<file path="config.mk">
export PLATFORM = ihp-sg13g2
export DESIGN_NAME = mem_port_arbiter
export DESIGN_NICKNAME = d
export VERILOG_FILES = /design/src/rtl/mem_port_arbiter.sv
export SDC_FILE = /design/constraint.sdc
export NUM_CORES = 1
export LEC_CHECK = 0
export BUFFER_PORTS_ARGS = -buffer_cell sg13g2_buf_2
export CAP_MARGIN = 25
export CORE_UTILIZATION = 35
export CTS_BUF_LIST = sg13g2_buf_2 sg13g2_buf_4 sg13g2_buf_8
export DETAILED_ROUTE_END_ITERATION = 10
export SYNTH_ARGS = -nofsm -noshare
export SYNTH_HDL_FRONTEND = slang
export SYNTH_SLANG_ARGS = --single-unit
</file>
<file path="constraint.sdc">
create_clock -name i_clk -period 1.42 [get_ports i_clk]
set_input_delay 0.284 -clock i_clk [delete_from_list [all_inputs] [get_ports i_clk]]
set_output_delay 0.284 -clock i_clk [all_outputs]
set_load 0.01 [all_outputs]
</file>
<file path="src/rtl/mem_port_arbiter.sv">
// mem_port_arbiter: shares one single-port instruction/data memory between
// the fetch and access stages. Data has fixed priority; a starvation counter
// lets fetch win a tie after STARVE_MAX consecutive data grants. One
// outstanding transaction; flushed fetches are aborted or their response dropped.
// All outputs are registered.
module mem_port_arbiter #(
  parameter int unsigned STARVE_MAX = 3,
  parameter int unsigned DATA_W     = 32
) (
  input  logic              i_clk,
  input  logic              i_rst_n,
  // fetch port
  input  logic              i_if_req,
  input  logic [31:0]       i_if_addr,
  input  logic              i_if_flush,
  output logic              o_if_gnt,
  output logic              o_if_rvalid,
  output logic [DATA_W-1:0] o_if_rdata,
  // data port
  input  logic              i_dm_req,
  input  logic              i_dm_we,
  input  logic [3:0]        i_dm_be,
  input  logic [31:0]       i_dm_addr,
  input  logic [DATA_W-1:0] i_dm_wdata,
  output logic              o_dm_gnt,
  output logic              o_dm_rvalid,
  output logic [DATA_W-1:0] o_dm_rdata,
  // memory port
  output logic              o_mem_req,
  output logic              o_mem_we,
  output logic [3:0]        o_mem_be,
  output logic [31:0]       o_mem_addr,
  output logic [DATA_W-1:0] o_mem_wdata,
  input  logic              i_mem_ready,
  input  logic              i_mem_rvalid,
  input  logic [DATA_W-1:0] i_mem_rdata,
  // status
  output logic              o_arb_busy
);

  localparam logic [2:0] S_IDLE   = 3'd0;
  localparam logic [2:0] S_REQ_I  = 3'd1;
  localparam logic [2:0] S_REQ_D  = 3'd2;
  localparam logic [2:0] S_WAIT_I = 3'd3;
  localparam logic [2:0] S_WAIT_D = 3'd4;

  localparam logic [3:0] STARVE_LIM = 4'(STARVE_MAX);

  logic [2:0]        r_state;
  logic [2:0]        w_state_nxt;
  logic [3:0]        r_starve_cnt;
  logic              r_drop;
  logic              r_if_gnt;
  logic              r_dm_gnt;
  logic              r_if_rvalid;
  logic              r_dm_rvalid;
  logic [DATA_W-1:0] r_if_rdata;
  logic [DATA_W-1:0] r_dm_rdata;
  logic              r_mem_req;
  logic              r_mem_we;
  logic [3:0]        r_mem_be;
  logic [31:0]       r_mem_addr;
  logic [DATA_W-1:0] r_mem_wdata;
  logic              r_busy;

  logic w_idle;
  logic w_starved;
  logic w_if_ok;
  logic w_grant_i;
  logic w_grant_d;
  logic w_if_resp;
  logic w_dm_resp;

  // Arbitration: only in IDLE; a flush in the same cycle blocks the fetch grant.
  assign w_idle    = (r_state == S_IDLE);
  assign w_starved = (r_starve_cnt == STARVE_LIM);
  assign w_if_ok   = i_if_req && !i_if_flush;
  assign w_grant_i = w_idle && w_if_ok && (!i_dm_req || w_starved);
  assign w_grant_d = w_idle && i_dm_req && !w_grant_i;

  // A fetch response is delivered only if no flush hit it (earlier or now).
  assign w_if_resp = (r_state == S_WAIT_I) && i_mem_rvalid && !r_drop && !i_if_flush;
  assign w_dm_resp = (r_state == S_WAIT_D) && i_mem_rvalid;

  // Next-state decode for the single-transaction FSM.
  always_comb begin
    w_state_nxt = r_state;
    case (r_state)
      S_IDLE: begin
        if (w_grant_i)      w_state_nxt = S_REQ_I;
        else if (w_grant_d) w_state_nxt = S_REQ_D;
      end
      S_REQ_I: begin
        // A flush normally aborts the request. If the memory accepts in the
        // same cycle, a response is still coming, so wait for it and drop it.
        if (i_mem_ready)     w_state_nxt = S_WAIT_I;
        else if (i_if_flush) w_state_nxt = S_IDLE;
      end
      S_REQ_D: begin
        if (i_mem_ready) w_state_nxt = S_WAIT_D;
      end
      S_WAIT_I, S_WAIT_D: begin
        if (i_mem_rvalid) w_state_nxt = S_IDLE;
      end
      default: w_state_nxt = S_IDLE;
    endcase
  end

  // State, busy flag, request line and grant pulses.
  always_ff @(posedge i_clk or negedge i_rst_n) begin
    if (!i_rst_n) begin
      r_state   <= S_IDLE;
      r_busy    <= 1'b0;
      r_mem_req <= 1'b0;
      r_if_gnt  <= 1'b0;
      r_dm_gnt  <= 1'b0;
    end else begin
      r_state   <= w_state_nxt;
      r_busy    <= (w_state_nxt != S_IDLE);
      r_mem_req <= (w_state_nxt == S_REQ_I) || (w_state_nxt == S_REQ_D);
      r_if_gnt  <= w_grant_i;
      r_dm_gnt  <= w_grant_d;
    end
  end

  // Latch the winning request into the memory-side registers on the grant edge.
  always_ff @(posedge i_clk or negedge i_rst_n) begin
    if (!i_rst_n) begin
      r_mem_we    <= 1'b0;
      r_mem_be    <= 4'h0;
      r_mem_addr  <= 32'h0;
      r_mem_wdata <= '0;
    end else if (w_grant_i) begin
      r_mem_we    <= 1'b0;
      r_mem_be    <= 4'hF;
      r_mem_addr  <= i_if_addr;
      r_mem_wdata <= '0;
    end else if (w_grant_d) begin
      r_mem_we    <= i_dm_we;
      r_mem_be    <= i_dm_we ? i_dm_be : 4'hF;
      r_mem_addr  <= i_dm_addr;
      r_mem_wdata <= i_dm_we ? i_dm_wdata : '0;
    end
  end

  // Response pulses and read-data capture; stores report zero data.
  always_ff @(posedge i_clk or negedge i_rst_n) begin
    if (!i_rst_n) begin
      r_if_rvalid <= 1'b0;
      r_dm_rvalid <= 1'b0;
      r_if_rdata  <= '0;
      r_dm_rdata  <= '0;
    end else begin
      r_if_rvalid <= w_if_resp;
      r_dm_rvalid <= w_dm_resp;
      if (w_if_resp) r_if_rdata <= i_mem_rdata;
      if (w_dm_resp) r_dm_rdata <= r_mem_we ? '0 : i_mem_rdata;
    end
  end

  // Starvation counter: counts data wins over a waiting fetch, saturating.
  always_ff @(posedge i_clk or negedge i_rst_n) begin
    if (!i_rst_n) begin
      r_starve_cnt <= 4'h0;
    end else if (w_grant_i) begin
      r_starve_cnt <= 4'h0;
    end else if (w_grant_d && i_if_req) begin
      if (!w_starved) r_starve_cnt <= r_starve_cnt + 4'h1;
    end else if (w_idle && !i_if_req) begin
      r_starve_cnt <= 4'h0;
    end
  end

  // Drop flag: remembers that the in-flight fetch was flushed.
  always_ff @(posedge i_clk or negedge i_rst_n) begin
    if (!i_rst_n) begin
      r_drop <= 1'b0;
    end else if (w_grant_i) begin
      r_drop <= 1'b0;
    end else if (r_state == S_REQ_I) begin
      if (i_if_flush && i_mem_ready) r_drop <= 1'b1;
    end else if (r_state == S_WAIT_I) begin
      if (i_mem_rvalid)    r_drop <= 1'b0;
      else if (i_if_flush) r_drop <= 1'b1;
    end
  end

  assign o_if_gnt    = r_if_gnt;
  assign o_if_rvalid = r_if_rvalid;
  assign o_if_rdata  = r_if_rdata;
  assign o_dm_gnt    = r_dm_gnt;
  assign o_dm_rvalid = r_dm_rvalid;
  assign o_dm_rdata  = r_dm_rdata;
  assign o_mem_req   = r_mem_req;
  assign o_mem_we    = r_mem_we;
  assign o_mem_be    = r_mem_be;
  assign o_mem_addr  = r_mem_addr;
  assign o_mem_wdata = r_mem_wdata;
  assign o_arb_busy  = r_busy;

endmodule

</file>
## After elaboration in Yosys (flattened, before gate mapping)

Index checks and enable logic that the tools add are counted.

| storage, ports and cells | value |
|---|---|
| register bits | 147 |
| latch bits | 0 |
| RAM bits | 0 |
| memory bits (read-only) | 0 |
| bits of input ports | 140 |
| output and inout bits | 139 |
| word-level logic and storage cells | 81 |
| memories kept | 0 |

| operators by class | value |
|---|---|
| $add $sub $neg | 1 |
| multipliers | 0 |
| divide/modulo/power cells | 0 |
| $lt $le $gt $ge | 0 |
| equal/unequal tests | 9 |
| shifts and indexed selects | 0 |
| multiplexer cells | 28 |
| bitwise logic cells | 0 |
| reduce and logical (&&, ||, !) cells | 28 |

Operators by type and width:

| kind | number |
|---|---|
| 2-to-1 mux 32 bit | 6 |
| 2-to-1 mux 4 bit | 7 |
| 2-to-1 mux 3 bit | 6 |
| logical AND 1 bit | 12 |
| case mux 3 bit (4 select lines) | 1 |
| == test 3 x 2 -> 1 bit (second input constant) | 3 |
| nonzero test 3 bit | 3 |
| 2-to-1 mux 1 bit | 8 |
| == test 3 x 1 -> 1 bit (second input constant) | 2 |
| zero test 1 bit | 5 |
| adder 4 x 1 -> 4 bit (second input constant) | 1 |
| == test 4 x 2 -> 1 bit (second input constant) | 1 |
| nonzero test 4 bit | 1 |
| == test 3 bit (second input constant) | 1 |
| zero test 3 bit | 1 |
| inequality test 3 x 2 -> 1 bit (second input constant) | 1 |
| inequality test 3 bit (second input constant) | 1 |
| AND reduction 3 bit | 1 |
| logical OR 1 bit | 2 |
| AND reduction 2 bit | 1 |
| nonzero test 2 bit | 1 |
| OR reduction 2 bit | 1 |

## Longest topological paths before layout

Gate-level depths: netlist of run 1.

| depth | value |
|---|---|
| depth after elaboration | 11 |
| gate-level depth with buffers | 8 |

## Worst setup path before layout of run 1

No wires, ideal clock.

| timing path | value |
|---|---|
| path type | input to register |
| start point | input port i_if_flush |
| end point | register r_mem_wdata[10] (netlist: o_mem_wdata[10]) |
| data arrival time | 0.975 ns |
| data required time | 1.299 ns |
| slack | 0.324 ns |
| stages | 8 |
| cell sequence | buf_4 nand2b_1 or3_1 buf_2 nand3_1 buf_4 buf_8 o21ai_1 |

| between the ends | value |
|---|---|
| longest elaborated chain between the ends | 7 |

Ends and longest elaborated chain:

| item | RTL line | source |
|---|---|---|
| start, declared | 15 | `input logic i_if_flush,` |
| zero test 1 bit (*) | 77 | `assign w_if_ok = i_if_req && !i_if_flush;` |
| logical AND 1 bit (*) | 77 |  |
| logical AND 1 bit (*) (2 in series) | 78 | `assign w_grant_i = w_idle && w_if_ok && (!i_dm_req \|\| w_starved);` |
| zero test 1 bit | 79 | `assign w_grant_d = w_idle && i_dm_req && !w_grant_i;` |
| logical AND 1 bit | 79 |  |
| nonzero test 2 bit (no source line) | n/a |  |
| end signal, assigned | 142 | `r_mem_wdata <= i_dm_we ? i_dm_wdata : '0;` |
| end, declared | 63 | `logic [DATA_W-1:0] r_mem_wdata;` |

Mark *: on every way between the ends. The rest lies on a longest branch, timed or not.
A chain may end at the register's enable or synchronous reset.

## Worst setup path after layout of run 1

| timing path | value |
|---|---|
| start point | register r_state[0] |
| end point | register r_if_rdata[11] (netlist: o_if_rdata[11]) |

| between the ends | value |
|---|---|
| longest elaborated chain between the ends | 4 |

Ends and longest elaborated chain:

| item | RTL line | source |
|---|---|---|
| start, declared | 49 | `logic [2:0] r_state;` |
| start signal, assigned | 118 | `r_state <= w_state_nxt;` |
| == test 3 x 2 -> 1 bit | 82 | `assign w_if_resp = (r_state == S_WAIT_I) && i_mem_rvalid && !r_drop && !i_if_flush;` |
| logical AND 1 bit (3 in series) | 82 |  |
| end signal, assigned | 156 | `if (w_if_resp) r_if_rdata <= i_mem_rdata;` |
| end, declared | 57 | `logic [DATA_W-1:0] r_if_rdata;` |

Every way passes these cells.

==> metrics.txt, run 1 <==
outcome finished, violations left; failing checks fanout limit; Slew Viols, Final 0; Clock Sinks 147; Tot GR Track Use 8.249%; register area share after synthesis 61.15%; combinational family with the most area after synthesis simple AND/OR/NAND/NOR gates; pins over their fanout limit 1; clk slew on worst S/H paths approximately 20 ps; setup TNS 0 ps; hold_ws between 100 and 150 ps; vias per cell between 5 and 6; Max Clk Rate 784.9 MHz; initial drt markers 215; most frequent cells in the layout 301 x buf_2, 147 x dfrbpq_1, 102 x nand3_1; Syn. warnings 1; CP Max Fanout 8; TritonRoute pass-1 iters 4; Synth Register Bits between 100 and 150; commonest non-fill, non-tap cell in the layout buf_2; Final Hold Viols 0; largest net degree at the start of global routing 17; CTS root buf buf_8; post-synth net total ~780; XOR/XNOR share of the synthesized area 0.1233%; syn_area_per_cell around 18 µm²; nets@finish 1158; setup violators final 0; GPL Wtd Cong 0.6087; share of cells above drive strength 1 around a third; worst skew pair latency 300 ps; CTS buffer count 49; area share of the leading cell type in the synthesized netlist 61.15%; I/O pin total around 280; first-pass GRT wire length 44.85 mm; type of origin of the critical path flip-flop; via count around 5700; pre-CTS WS -39.55 ps; initial cell density of the core between 30 and 40%; worst setup path class flip-flop to flip-flop; die area 47710 µm²; placed cells about 970; Worst setup EP type flip-flop; Post CTS Setup Buffer Count 0; Primary FF master, synth dfrbpq_1; Post-DP HPWL 23.97 mm; Worst IR Drop VDD between 10 and 15 mV; Clock Tree Buf Depth 3; Synth Instances between 600 and 700; Clk pwr share between 20 and 25%; Internal about 13 mW; antenna diode count 0; mapped cell area approximately 12000 µm²; power per cell area around 1100 nW/µm²; simple-gate share of the synthesized area 19.50%; vias in the first global route ~6300; NetSw about 4.2 mW; sequential power share between 50% and 60%; H-Tree Depth 5; Critical Path AT between 1000 and 1500 ps; Worst Hold Class input pin to flip-flop; wire length per cell a little under 30 µm; # DRC 0; Die Wd 218.4 µm; mux cell area share after synthesis under 10%; CTS tree built; GRT overflow 0; max-cap violation count 0; Leak 1190 nW; slew of the pin with the lowest slew margin about 270 ps; combinational power share between 20% and 30%; Slew headroom around nine tenths; Core Area between 30000 and 40000 µm²; dominant cell type by area after synthesis dfrbpq_1; ANT nets after route 0; switching share of power approximately 25%; total power ~17 mW; final period utilization around 90%; Final min period about 1300 ps; drt total wl approximately 30 mm; Area growth syn-to-layout 34.31%; Die Ht 218.4 µm; num tapcells 0; # port buffers about 280; unrepaired setup endpoints after global routing false; final clock skew 7.938 ps; # rows 48; number of antenna violations at the first check in global routing 0; final std cells w/o fill roughly 1000; PnR worst setup slack between 100 and 150 ps; Critical Path RT 1600 ps; largest cells by area after synthesis dfrbpq_1 61%, nand3_1 7.9%, nand2_1 6.2%; Compound-Gate Fraction of Synth Area around 7%; library cells used by synthesis 28
synth_stat cells (2+ instances only):
| library cell | count |
|---|---|
| and3_1 | 3 |
| a21o_1 | 3 |
| mux2_1 | 34 |
| a21oi_1 | 2 |
| nand3b_1 | 2 |
| nand4_1 | 2 |
| a22oi_1 | 10 |
| nor2_1 | 9 |
| o21ai_1 | 71 |
| buf_4 | 8 |
| or3_1 | 2 |
| nand3_1 | 102 |
| dfrbpq_1 | 147 |
| and2_1 | 3 |
| nor3_1 | 4 |
| inv_1 | 48 |
| buf_2 | 21 |
| nand2b_1 | 35 |
| nor2b_1 | 5 |
| nand2_1 | 101 |
| buf_1 | 18 |
| buf_8 | 5 |
cell families (layout without fill, tap and decap cells):
| logic type | count (synthesis) | after routing |
|---|---|---|
| and+or+nand+nor | 271 | 271 |
| xor gates and xnor gates | 1 | 1 |
| DFF | 147 | 147 |
| AOI/OAI and AO/OA | 87 | 87 |
| buffers and inverters | 101 | 489 |
| muxes | 34 | 34 |
cell type report:
type | count | area (µm²)
Clock buffer | 49 | 1156
Multi-Input combinational cell | 393 | 3752
Fill cell | 1976 | 17360
Inverter | 49 | 268.5
Timing Repair Buffer | 378 | 3369
Clock inverter | 13 | 70.76
Sequential cell | 147 | 7201
flip-flops by register name, summed over array words and instances, names as in the netlist:
| name | flops |
|---|---|
| o_mem_be | 4 |
| o_if_rdata | 32 |
| o_mem_req | 1 |
| o_mem_we | 1 |
| o_arb_busy | 1 |
| o_mem_addr | 32 |
| r_drop | 1 |
| r_state | 3 |
| o_dm_gnt | 1 |
| o_dm_rdata | 32 |
| o_mem_wdata | 32 |
| o_dm_rvalid | 1 |
| o_if_gnt | 1 |
| o_if_rvalid | 1 |
| r_starve_cnt | 4 |
worst max-delay path: stages (launching register included):
cell      delay [ps]
dfrbpq_1         250
inv_2             70
nor2_1           150
nand4_1          160
buf_4            130
buf_2             90
buf_2            140
mux2_1           160
per-stage QoR:
step / cell area, µm² / utilization (%)
final: 15820 / 47.67
after global routing: 15820 / 47.67
after CTS: 15810 / 47.65
after detailed placement: 14580 / 43.95
after global placement: 14560 / 43.89
after floorplan: 11780 / -
power groups by stage:
stage	logic, mW	registers [mW]	clock network, mW
after floorplan	1.74	9.06	0
after global placement	4.15	8.82	0
after detailed placement	4.20	8.85	0
after CTS	4.20	8.83	3.95
after global routing	4.58	8.94	4.16
final	4.15	8.81	3.90
per-layer routing:
metal   global-route usage [%]  wire [µm]  vias up
Metal3                   14.66      14940       44
Metal4                       0        321        0
Metal1                       -          -     3001
Metal5                       0          0        -
Metal2                   18.67      14640     2618
path summary, 6_finish.rpt:
kind / startpoint / endpoint / slack [ps] / cells past startpoint
min in group asynchronous: i_rst_n / o_mem_wdata[9]$_DFFE_PN0P_ / 360 / 2
setup / recovery: r_state[0]$_DFF_PN0_ / o_if_rdata[11]$_DFFE_PN0P_ / 150 / 7
hold / removal: i_dm_be[0] / o_mem_be[0]$_DFFE_PN0P_ / 150 / 3
max in group asynchronous: i_rst_n / o_dm_rdata[20]$_DFFE_PN0P_ / 590 / 4
hold reg to reg: o_dm_rdata[24]$_DFFE_PN0P_ / o_dm_rdata[24]$_DFFE_PN0P_ / 280 / 2
setup reg to reg: r_state[0]$_DFF_PN0_ / o_if_rdata[11]$_DFFE_PN0P_ / 150 / 7
what timing repair did:
item | 4_1_cts | 5_1_grt
resized for setup | 0 | 4
endpoints found under the setup margin | 0 | 25
hold buffers | 0 | 0
(Power assumes the default switching activity.)
==> inputs of run 2 (changes only) <==
- CELL_PAD_IN_SITES_DETAIL_PLACEMENT: not set -> 1
- CELL_PAD_IN_SITES_GLOBAL_PLACEMENT: not set -> 1
- CORE_ASPECT_RATIO: not set -> 1.2
- PLACE_DENSITY_LB_ADDON: not set -> 0.1
==> run 2 against run 1 <==
Compared with the run above: cell count is 0.49% higher; flip-flop and latch count stayed put; sequential share of layout area is 0.21 points lower; first-iteration DRC count is 25% higher; fmax is 2.2% lower; critical path type unchanged; critical endpoint is now o_if_rdata[28]$_DFFE_PN0P_; power is 1.1% higher; sequential power is 0.5% higher; the flow still finishes with violations (fanout limit).
==> metrics.txt, run 2 (synthesized netlist as in run 1, its figures left out) <==
nets@finish 1163 (was 1158); slew of the pin with the lowest slew margin 262.9 ps (was 265.6 ps); routed wl Metal4 396 µm (was 321 µm); Critical Path AT 1480 ps (was 1450 ps); ANT nets after route 0 (unchanged); num tapcells 0 (unchanged); final core utilization 48.40% (was 47.67%); Clock Tree Buf Depth 3 (unchanged); Worst IR Drop VDD 10.00 mV (was 11.78 mV); # DRC 0 (unchanged); # rows 52 (was 48); Clock Sinks 147 (unchanged); most frequent cells in the layout 287 x buf_2, 147 x dfrbpq_1, 102 x nand3_1 (was 301 x buf_2, 147 x dfrbpq_1, 102 x nand3_1); largest net degree at the start of global routing 17 (unchanged); worst setup path class flip-flop to flip-flop (unchanged); WP buf/inv 3 (was 4); final std cells w/o fill 1034 (was 1029); first-pass GRT wire length 48.20 mm (was 44.85 mm); pins over their fanout limit 1 (unchanged); outcome finished, violations left (unchanged); CTS tree built (unchanged); Post-DP HPWL 26.38 mm (was 23.97 mm); total power 17.05 mW (was 16.87 mW); antenna diode count 0 (unchanged); # port buffers 278 (unchanged); initial cell density of the core 35.87% (was 35.49%); TritonRoute pass-1 iters 6 (was 4); hold_ws 152.1 ps (was 149.0 ps); type of origin of the critical path flip-flop (unchanged); setup violators final 0 (unchanged); CTS Hold Bufs 0 (unchanged); Tot GR Track Use 9.021% (was 8.249%); Critical-path top delay cell dfrbpq_1 (unchanged); I/O pin total 279 (unchanged); failing checks fanout limit (unchanged); power per cell area 1073 nW/µm² (was 1066 nW/µm²); commonest non-fill, non-tap cell in the layout buf_2 (unchanged); via count 5830 (was 5663); Final Hold Viols 0 (unchanged); critical path's largest stage delay 260 ps (was 250 ps); Die Ht 235.9 µm (was 218.4 µm); CTS buffer count 49 (unchanged); final clock skew 7.805 ps (was 7.938 ps); drt total wl 32.39 mm (was 29.90 mm); vias per cell 5.638 (was 5.503); GRT overflow 0 (unchanged); CTS root buf buf_8 (unchanged); Worst setup EP type flip-flop (unchanged); placed cells 969 (was 967); Final min period 1302 ps (was 1274 ps); Largest delay share family, worst path buffers and inverters (unchanged); Area growth syn-to-layout 34.94% (was 34.31%); Slew headroom 89.52% (was 89.41%); wire length per cell 31.33 µm (was 29.06 µm); Metal3 wire length 15.54 mm (was 14.94 mm); GPL Wtd Cong 0.6022 (was 0.6087); vias in the first global route 6466 (was 6268); die area 47770 µm² (was 47710 µm²); unrepaired setup endpoints after global routing false (unchanged); worst skew pair latency 310 ps (was 300 ps); final period utilization 91.70% (was 89.72%); Max Clk Rate 767.9 MHz (was 784.9 MHz); CP Max Fanout 8 (unchanged); initial drt markers 269 (was 215); clk slew on worst S/H paths 30 ps (was 20 ps); fillcell total 2223 (was 1976); crit-path cells inv_2, nor2_1, nand4_1, buf_4, buf_1, mux2_1 (was inv_2, nor2_1, nand4_1, buf_4, buf_2, buf_2, mux2_1); Post CTS Setup Buffer Count 0 (unchanged); Die Wd 202.5 µm (was 218.4 µm); Leak 1079 nW (was 1190 nW); number of antenna violations at the first check in global routing 0 (unchanged); Core Area 32830 µm² (was 33180 µm²); max-cap violation count 0 (unchanged); Worst Hold Class input pin to flip-flop (unchanged); WL Metal2 16.46 mm (was 14.64 mm); share of cells above drive strength 1 33.85% (was 34.89%); post-cts sizing count 0 (unchanged); Critical Path RT 1600 ps (about the same); H-Tree Depth 5 (unchanged); Slew Viols, Final 0 (unchanged)
run 2: report_power, final:
group | switching (mW) | internal [mW]
Clock | 1.33 | 2.55
Combinational | 2.29 | 2.02
Sequential | 0.671 | 8.18
Total | 4.29 | 12.8
run 2: path summary, 6_finish.rpt:
path / start / endpoint / slack [ps] / depth (start not counted)
min: i_dm_be[2] / o_mem_be[2]$_DFFE_PN0P_ / 150 / 3
max in group asynchronous: i_rst_n / o_mem_wdata[18]$_DFFE_PN0P_ / 640 / 3
max: r_state[0]$_DFF_PN0_ / o_if_rdata[28]$_DFFE_PN0P_ / 120 / 6
min reg2reg: o_dm_rdata[1]$_DFFE_PN0P_ / o_dm_rdata[1]$_DFFE_PN0P_ / 280 / 2
min in group asynchronous: i_rst_n / o_arb_busy$_DFF_PN0_ / 340 / 2
max reg2reg: r_state[0]$_DFF_PN0_ / o_if_rdata[28]$_DFFE_PN0P_ / 120 / 6
run 2: layout make-up:
cell class / count / area, µm² / share of cell area, %
Inverter: 49 / 268.5 / 1.690
Timing Repair Buffer: 383 / 3444 / 21.67
Sequential cell: 147 / 7201 / 45.31
Clock buffer: 49 / 1156 / 7.273
Multi-Input combinational cell: 393 / 3752 / 23.61
Clock inverter: 13 / 70.76 / 0.4453
run 2: metrics by stage:
step / setup TNS, ps / setup slack (ps) / instance area, µm²
floorplan: 0 / 323.5 / 11780
global placement: 0 / 22.97 / 14640
detailed placement: -249.4 / -42.32 / 14640
CTS: 0 / 62.63 / 15860
global route: 0 / 25.77 / 15890
finish: 0 / 117.8 / 15890
run 2: worst reg2reg max path, stage by stage, from the launching register on:
cell and delay, ps:
dfrbpq_1 260, inv_2 70, nor2_1 160, nand4_1 160, buf_4 140, buf_1 210
mux2_1 190
run 2: per-layer routing:
layer	vias to the layer above	track usage (%)	share of wire [%]
Metal5	-	0	0
Metal4	0	0.1041	1.2
Metal3	63	15.04	48
Metal2	2749	21.70	51
Metal1	3018	-	-
==> inputs of run 3 (changes only) <==
- CORE_UTILIZATION: 35 -> 40
==> run 3 against run 2 <==
Compared with the run above: the run still ends with fanout limit unresolved; critical path type unchanged; global-route usage grew 0.82 points; power shrank 0.45%; largest power group unchanged; sequential power grew 0.7%; die area shrank 11%; non-clock buffer count shrank 8; count of clock-buffer cells in the layout is the same; clock skew shrank 4.1 ps; clock power shrank 1%; register-to-register slack lost 20 ps; worst hold slack gained 6.3 ps; fmax shrank 1.8%.
==> metrics.txt, run 3 (synthesized netlist as in run 1, its figures left out) <==
power per cell area 1069 nW/µm² (was 1073 nW/µm²); fillcell total 1919 (was 2223); Clock Tree Buf Depth 3 (unchanged); Clock Sinks 147 (unchanged); CTS buffer count 49 (unchanged); number of antenna violations at the first check in global routing 0 (unchanged); largest net degree at the start of global routing 17 (unchanged); post-route cell area 15870 µm² (was 15890 µm²); final clock skew 3.744 ps (was 7.805 ps); most frequent cells in the layout 290 x buf_2, 147 x dfrbpq_1, 102 x nand3_1 (was 287 x buf_2, 147 x dfrbpq_1, 102 x nand3_1); slew of the pin with the lowest slew margin 271.8 ps (was 262.9 ps); Slew Viols, Final 0 (unchanged); Area growth syn-to-layout 34.74% (was 34.94%); final core utilization 54.92% (was 48.40%); ANT nets after route 0 (unchanged); antenna diode count 0 (unchanged); R2R setup slack 90 ps (was 120 ps); # rows 49 (was 52); Sequential Area 7201 µm² (unchanged); Worst IR Drop VDD 12.10 mV (was 10.00 mV); hold_ws 158.3 ps (was 152.1 ps); crit-path cells buf_1, or3_1, nor2_1, buf_4, buf_1, nand3_1, nand3_1 (was inv_2, nor2_1, nand4_1, buf_4, buf_1, mux2_1); H-Tree Depth 5 (unchanged); unrepaired setup endpoints after global routing false (unchanged); vias in the first global route 6448 (was 6466); final std cells w/o fill 1026 (was 1034); Metal2 Usage GRT 24.32% (was 21.70%); setup violators final 0 (unchanged); vias per cell 5.624 (was 5.638); CP Max Fanout 7 (was 8); critical path's largest stage delay 240 ps (was 260 ps); Critical Path Source r_state[0]$_DFF_PN0_ (unchanged); nets@finish 1155 (was 1163); num tapcells 0 (unchanged); PnR worst setup slack 93.33 ps (was 117.8 ps); Worst Hold Class input pin to flip-flop (unchanged); # port buffers 278 (unchanged); Largest delay share family, worst path simple AND/OR/NAND/NOR gates (was buffers and inverters); failing checks fanout limit (unchanged); Leak 834.3 nW (was 1079 nW); clk slew on worst S/H paths 20 ps (was 30 ps); max-cap violation count 0 (unchanged); area post-placement 14640 µm² (about the same); Critical-path top delay cell dfrbpq_1 (unchanged); Crit path depth 7 (was 6); Final min period 1327 ps (was 1302 ps); WP buf/inv 3 (unchanged); reg2reg end o_mem_addr[27]$_DFFE_PN0P_ (was o_if_rdata[28]$_DFFE_PN0P_); most used routing layer Metal2 (unchanged); CTS root buf buf_8 (unchanged); commonest non-fill, non-tap cell in the layout buf_2 (unchanged); wire length per cell 30.76 µm (was 31.33 µm); Critical Path Sink o_mem_addr[27]$_DFFE_PN0P_ (was o_if_rdata[28]$_DFFE_PN0P_); Metal3 Use GR 15.87% (was 15.04%); GRT overflow 0 (unchanged); die area 42730 µm² (was 47770 µm²); via count 5770 (was 5830); Core Area 28890 µm² (was 32830 µm²); share of cells above drive strength 1 34.99% (was 33.85%); Metal4 GRT Util 0.04205% (was 0.1041%); Final Hold Viols 0 (unchanged); Reg-to-Reg Start r_state[0]$_DFF_PN0_ (unchanged); placed cells 964 (was 969); Critical Path AT 1500 ps (was 1480 ps); CTS tree built (unchanged); first-pass GRT wire length 47.12 mm (was 48.20 mm); multi-input logic area 3754 µm² (was 3752 µm²); type of origin of the critical path flip-flop (unchanged); outcome finished, violations left (unchanged); Max Clk Rate 753.8 MHz (was 767.9 MHz); GPL Wtd Cong 0.6198 (was 0.6022); Slew headroom 89.16% (was 89.52%); setup TNS 0 ps (unchanged); # DRC 0 (unchanged); Die Ht 223.0 µm (was 235.9 µm); Die Wd 191.6 µm (was 202.5 µm); worst setup path class flip-flop to flip-flop (unchanged); total power 16.97 mW (was 17.05 mW); Post-DP HPWL 25.99 mm (was 26.38 mm); worst skew pair latency 300 ps (was 310 ps); initial cell density of the core 40.76% (was 35.87%); initial drt markers 213 (was 269); drt total wl 31.56 mm (was 32.39 mm); Worst R2R Path Depth 7 (was 6); TritonRoute pass-1 iters 4 (was 6); pins over their fanout limit 1 (unchanged); pre-CTS WS 100.6 ps (was -42.32 ps); Tot GR Track Use 9.838% (was 9.021%); Worst setup EP type flip-flop (unchanged); final period utilization 93.43% (was 91.70%); I/O pin total 279 (unchanged); Critical Path RT 1600 ps (about the same)
run 3: cell count changes in the layout (fill, tap and decap cells not counted), sizes merged:
cell,previous run,this run
buf,432,424
run 3: area by class of cell:
class / count / share of cell area (%)
clock buffers: 49 / 7.283
clock inverters: 13 / 0.4459
inverters: 49 / 1.692
multi-input cells: 393 / 23.66
flip-flops and latches: 147 / 45.38
repair buffers: 375 / 21.54
run 3: worst min-delay path by stage:
stage / start / endpoint / slack, ps / cells after the start
after detailed placement: o_mem_wdata[21]$_DFFE_PN0P_ / o_mem_wdata[21]$_DFFE_PN0P_ / 280 / 2
after floorplan: r_drop$_DFFE_PN0P_ / r_drop$_DFFE_PN0P_ / 280 / 2
after CTS: i_dm_wdata[13] / o_mem_wdata[13]$_DFFE_PN0P_ / 140 / 3
after global placement: o_mem_wdata[7]$_DFFE_PN0P_ / o_mem_wdata[7]$_DFFE_PN0P_ / 270 / 2
after global routing: i_dm_wdata[11] / o_mem_wdata[11]$_DFFE_PN0P_ / 140 / 3
final: i_dm_wdata[2] / o_mem_wdata[2]$_DFFE_PN0P_ / 160 / 3
run 3: report_power, final:
group	switching, mW	internal, mW
combinational	2.22	2.00
sequential	0.728	8.18
clock	1.29	2.55
run 3: routing by layer:
metal / vias up / wire (µm)
Metal1: 3007 / -
Metal2: 2714 / 16700
Metal3: 47 / 14560
Metal4: 2 / 266
Metal5: - / 33
run 3: what timing repair did:
action,4_1_cts,5_1_grt
gates resized for setup,0,2
hold buffers,0,0
setup buffers,0,0
endpoints found under the setup margin,0,10
run 3: worst reg2reg max path: stages, from the launching register on:
cell and delay, ps:
dfrbpq_1 240, buf_1 130, or3_1 220, nor2_1 110, buf_4 140, buf_1 150, nand3_1 150, nand3_1 70
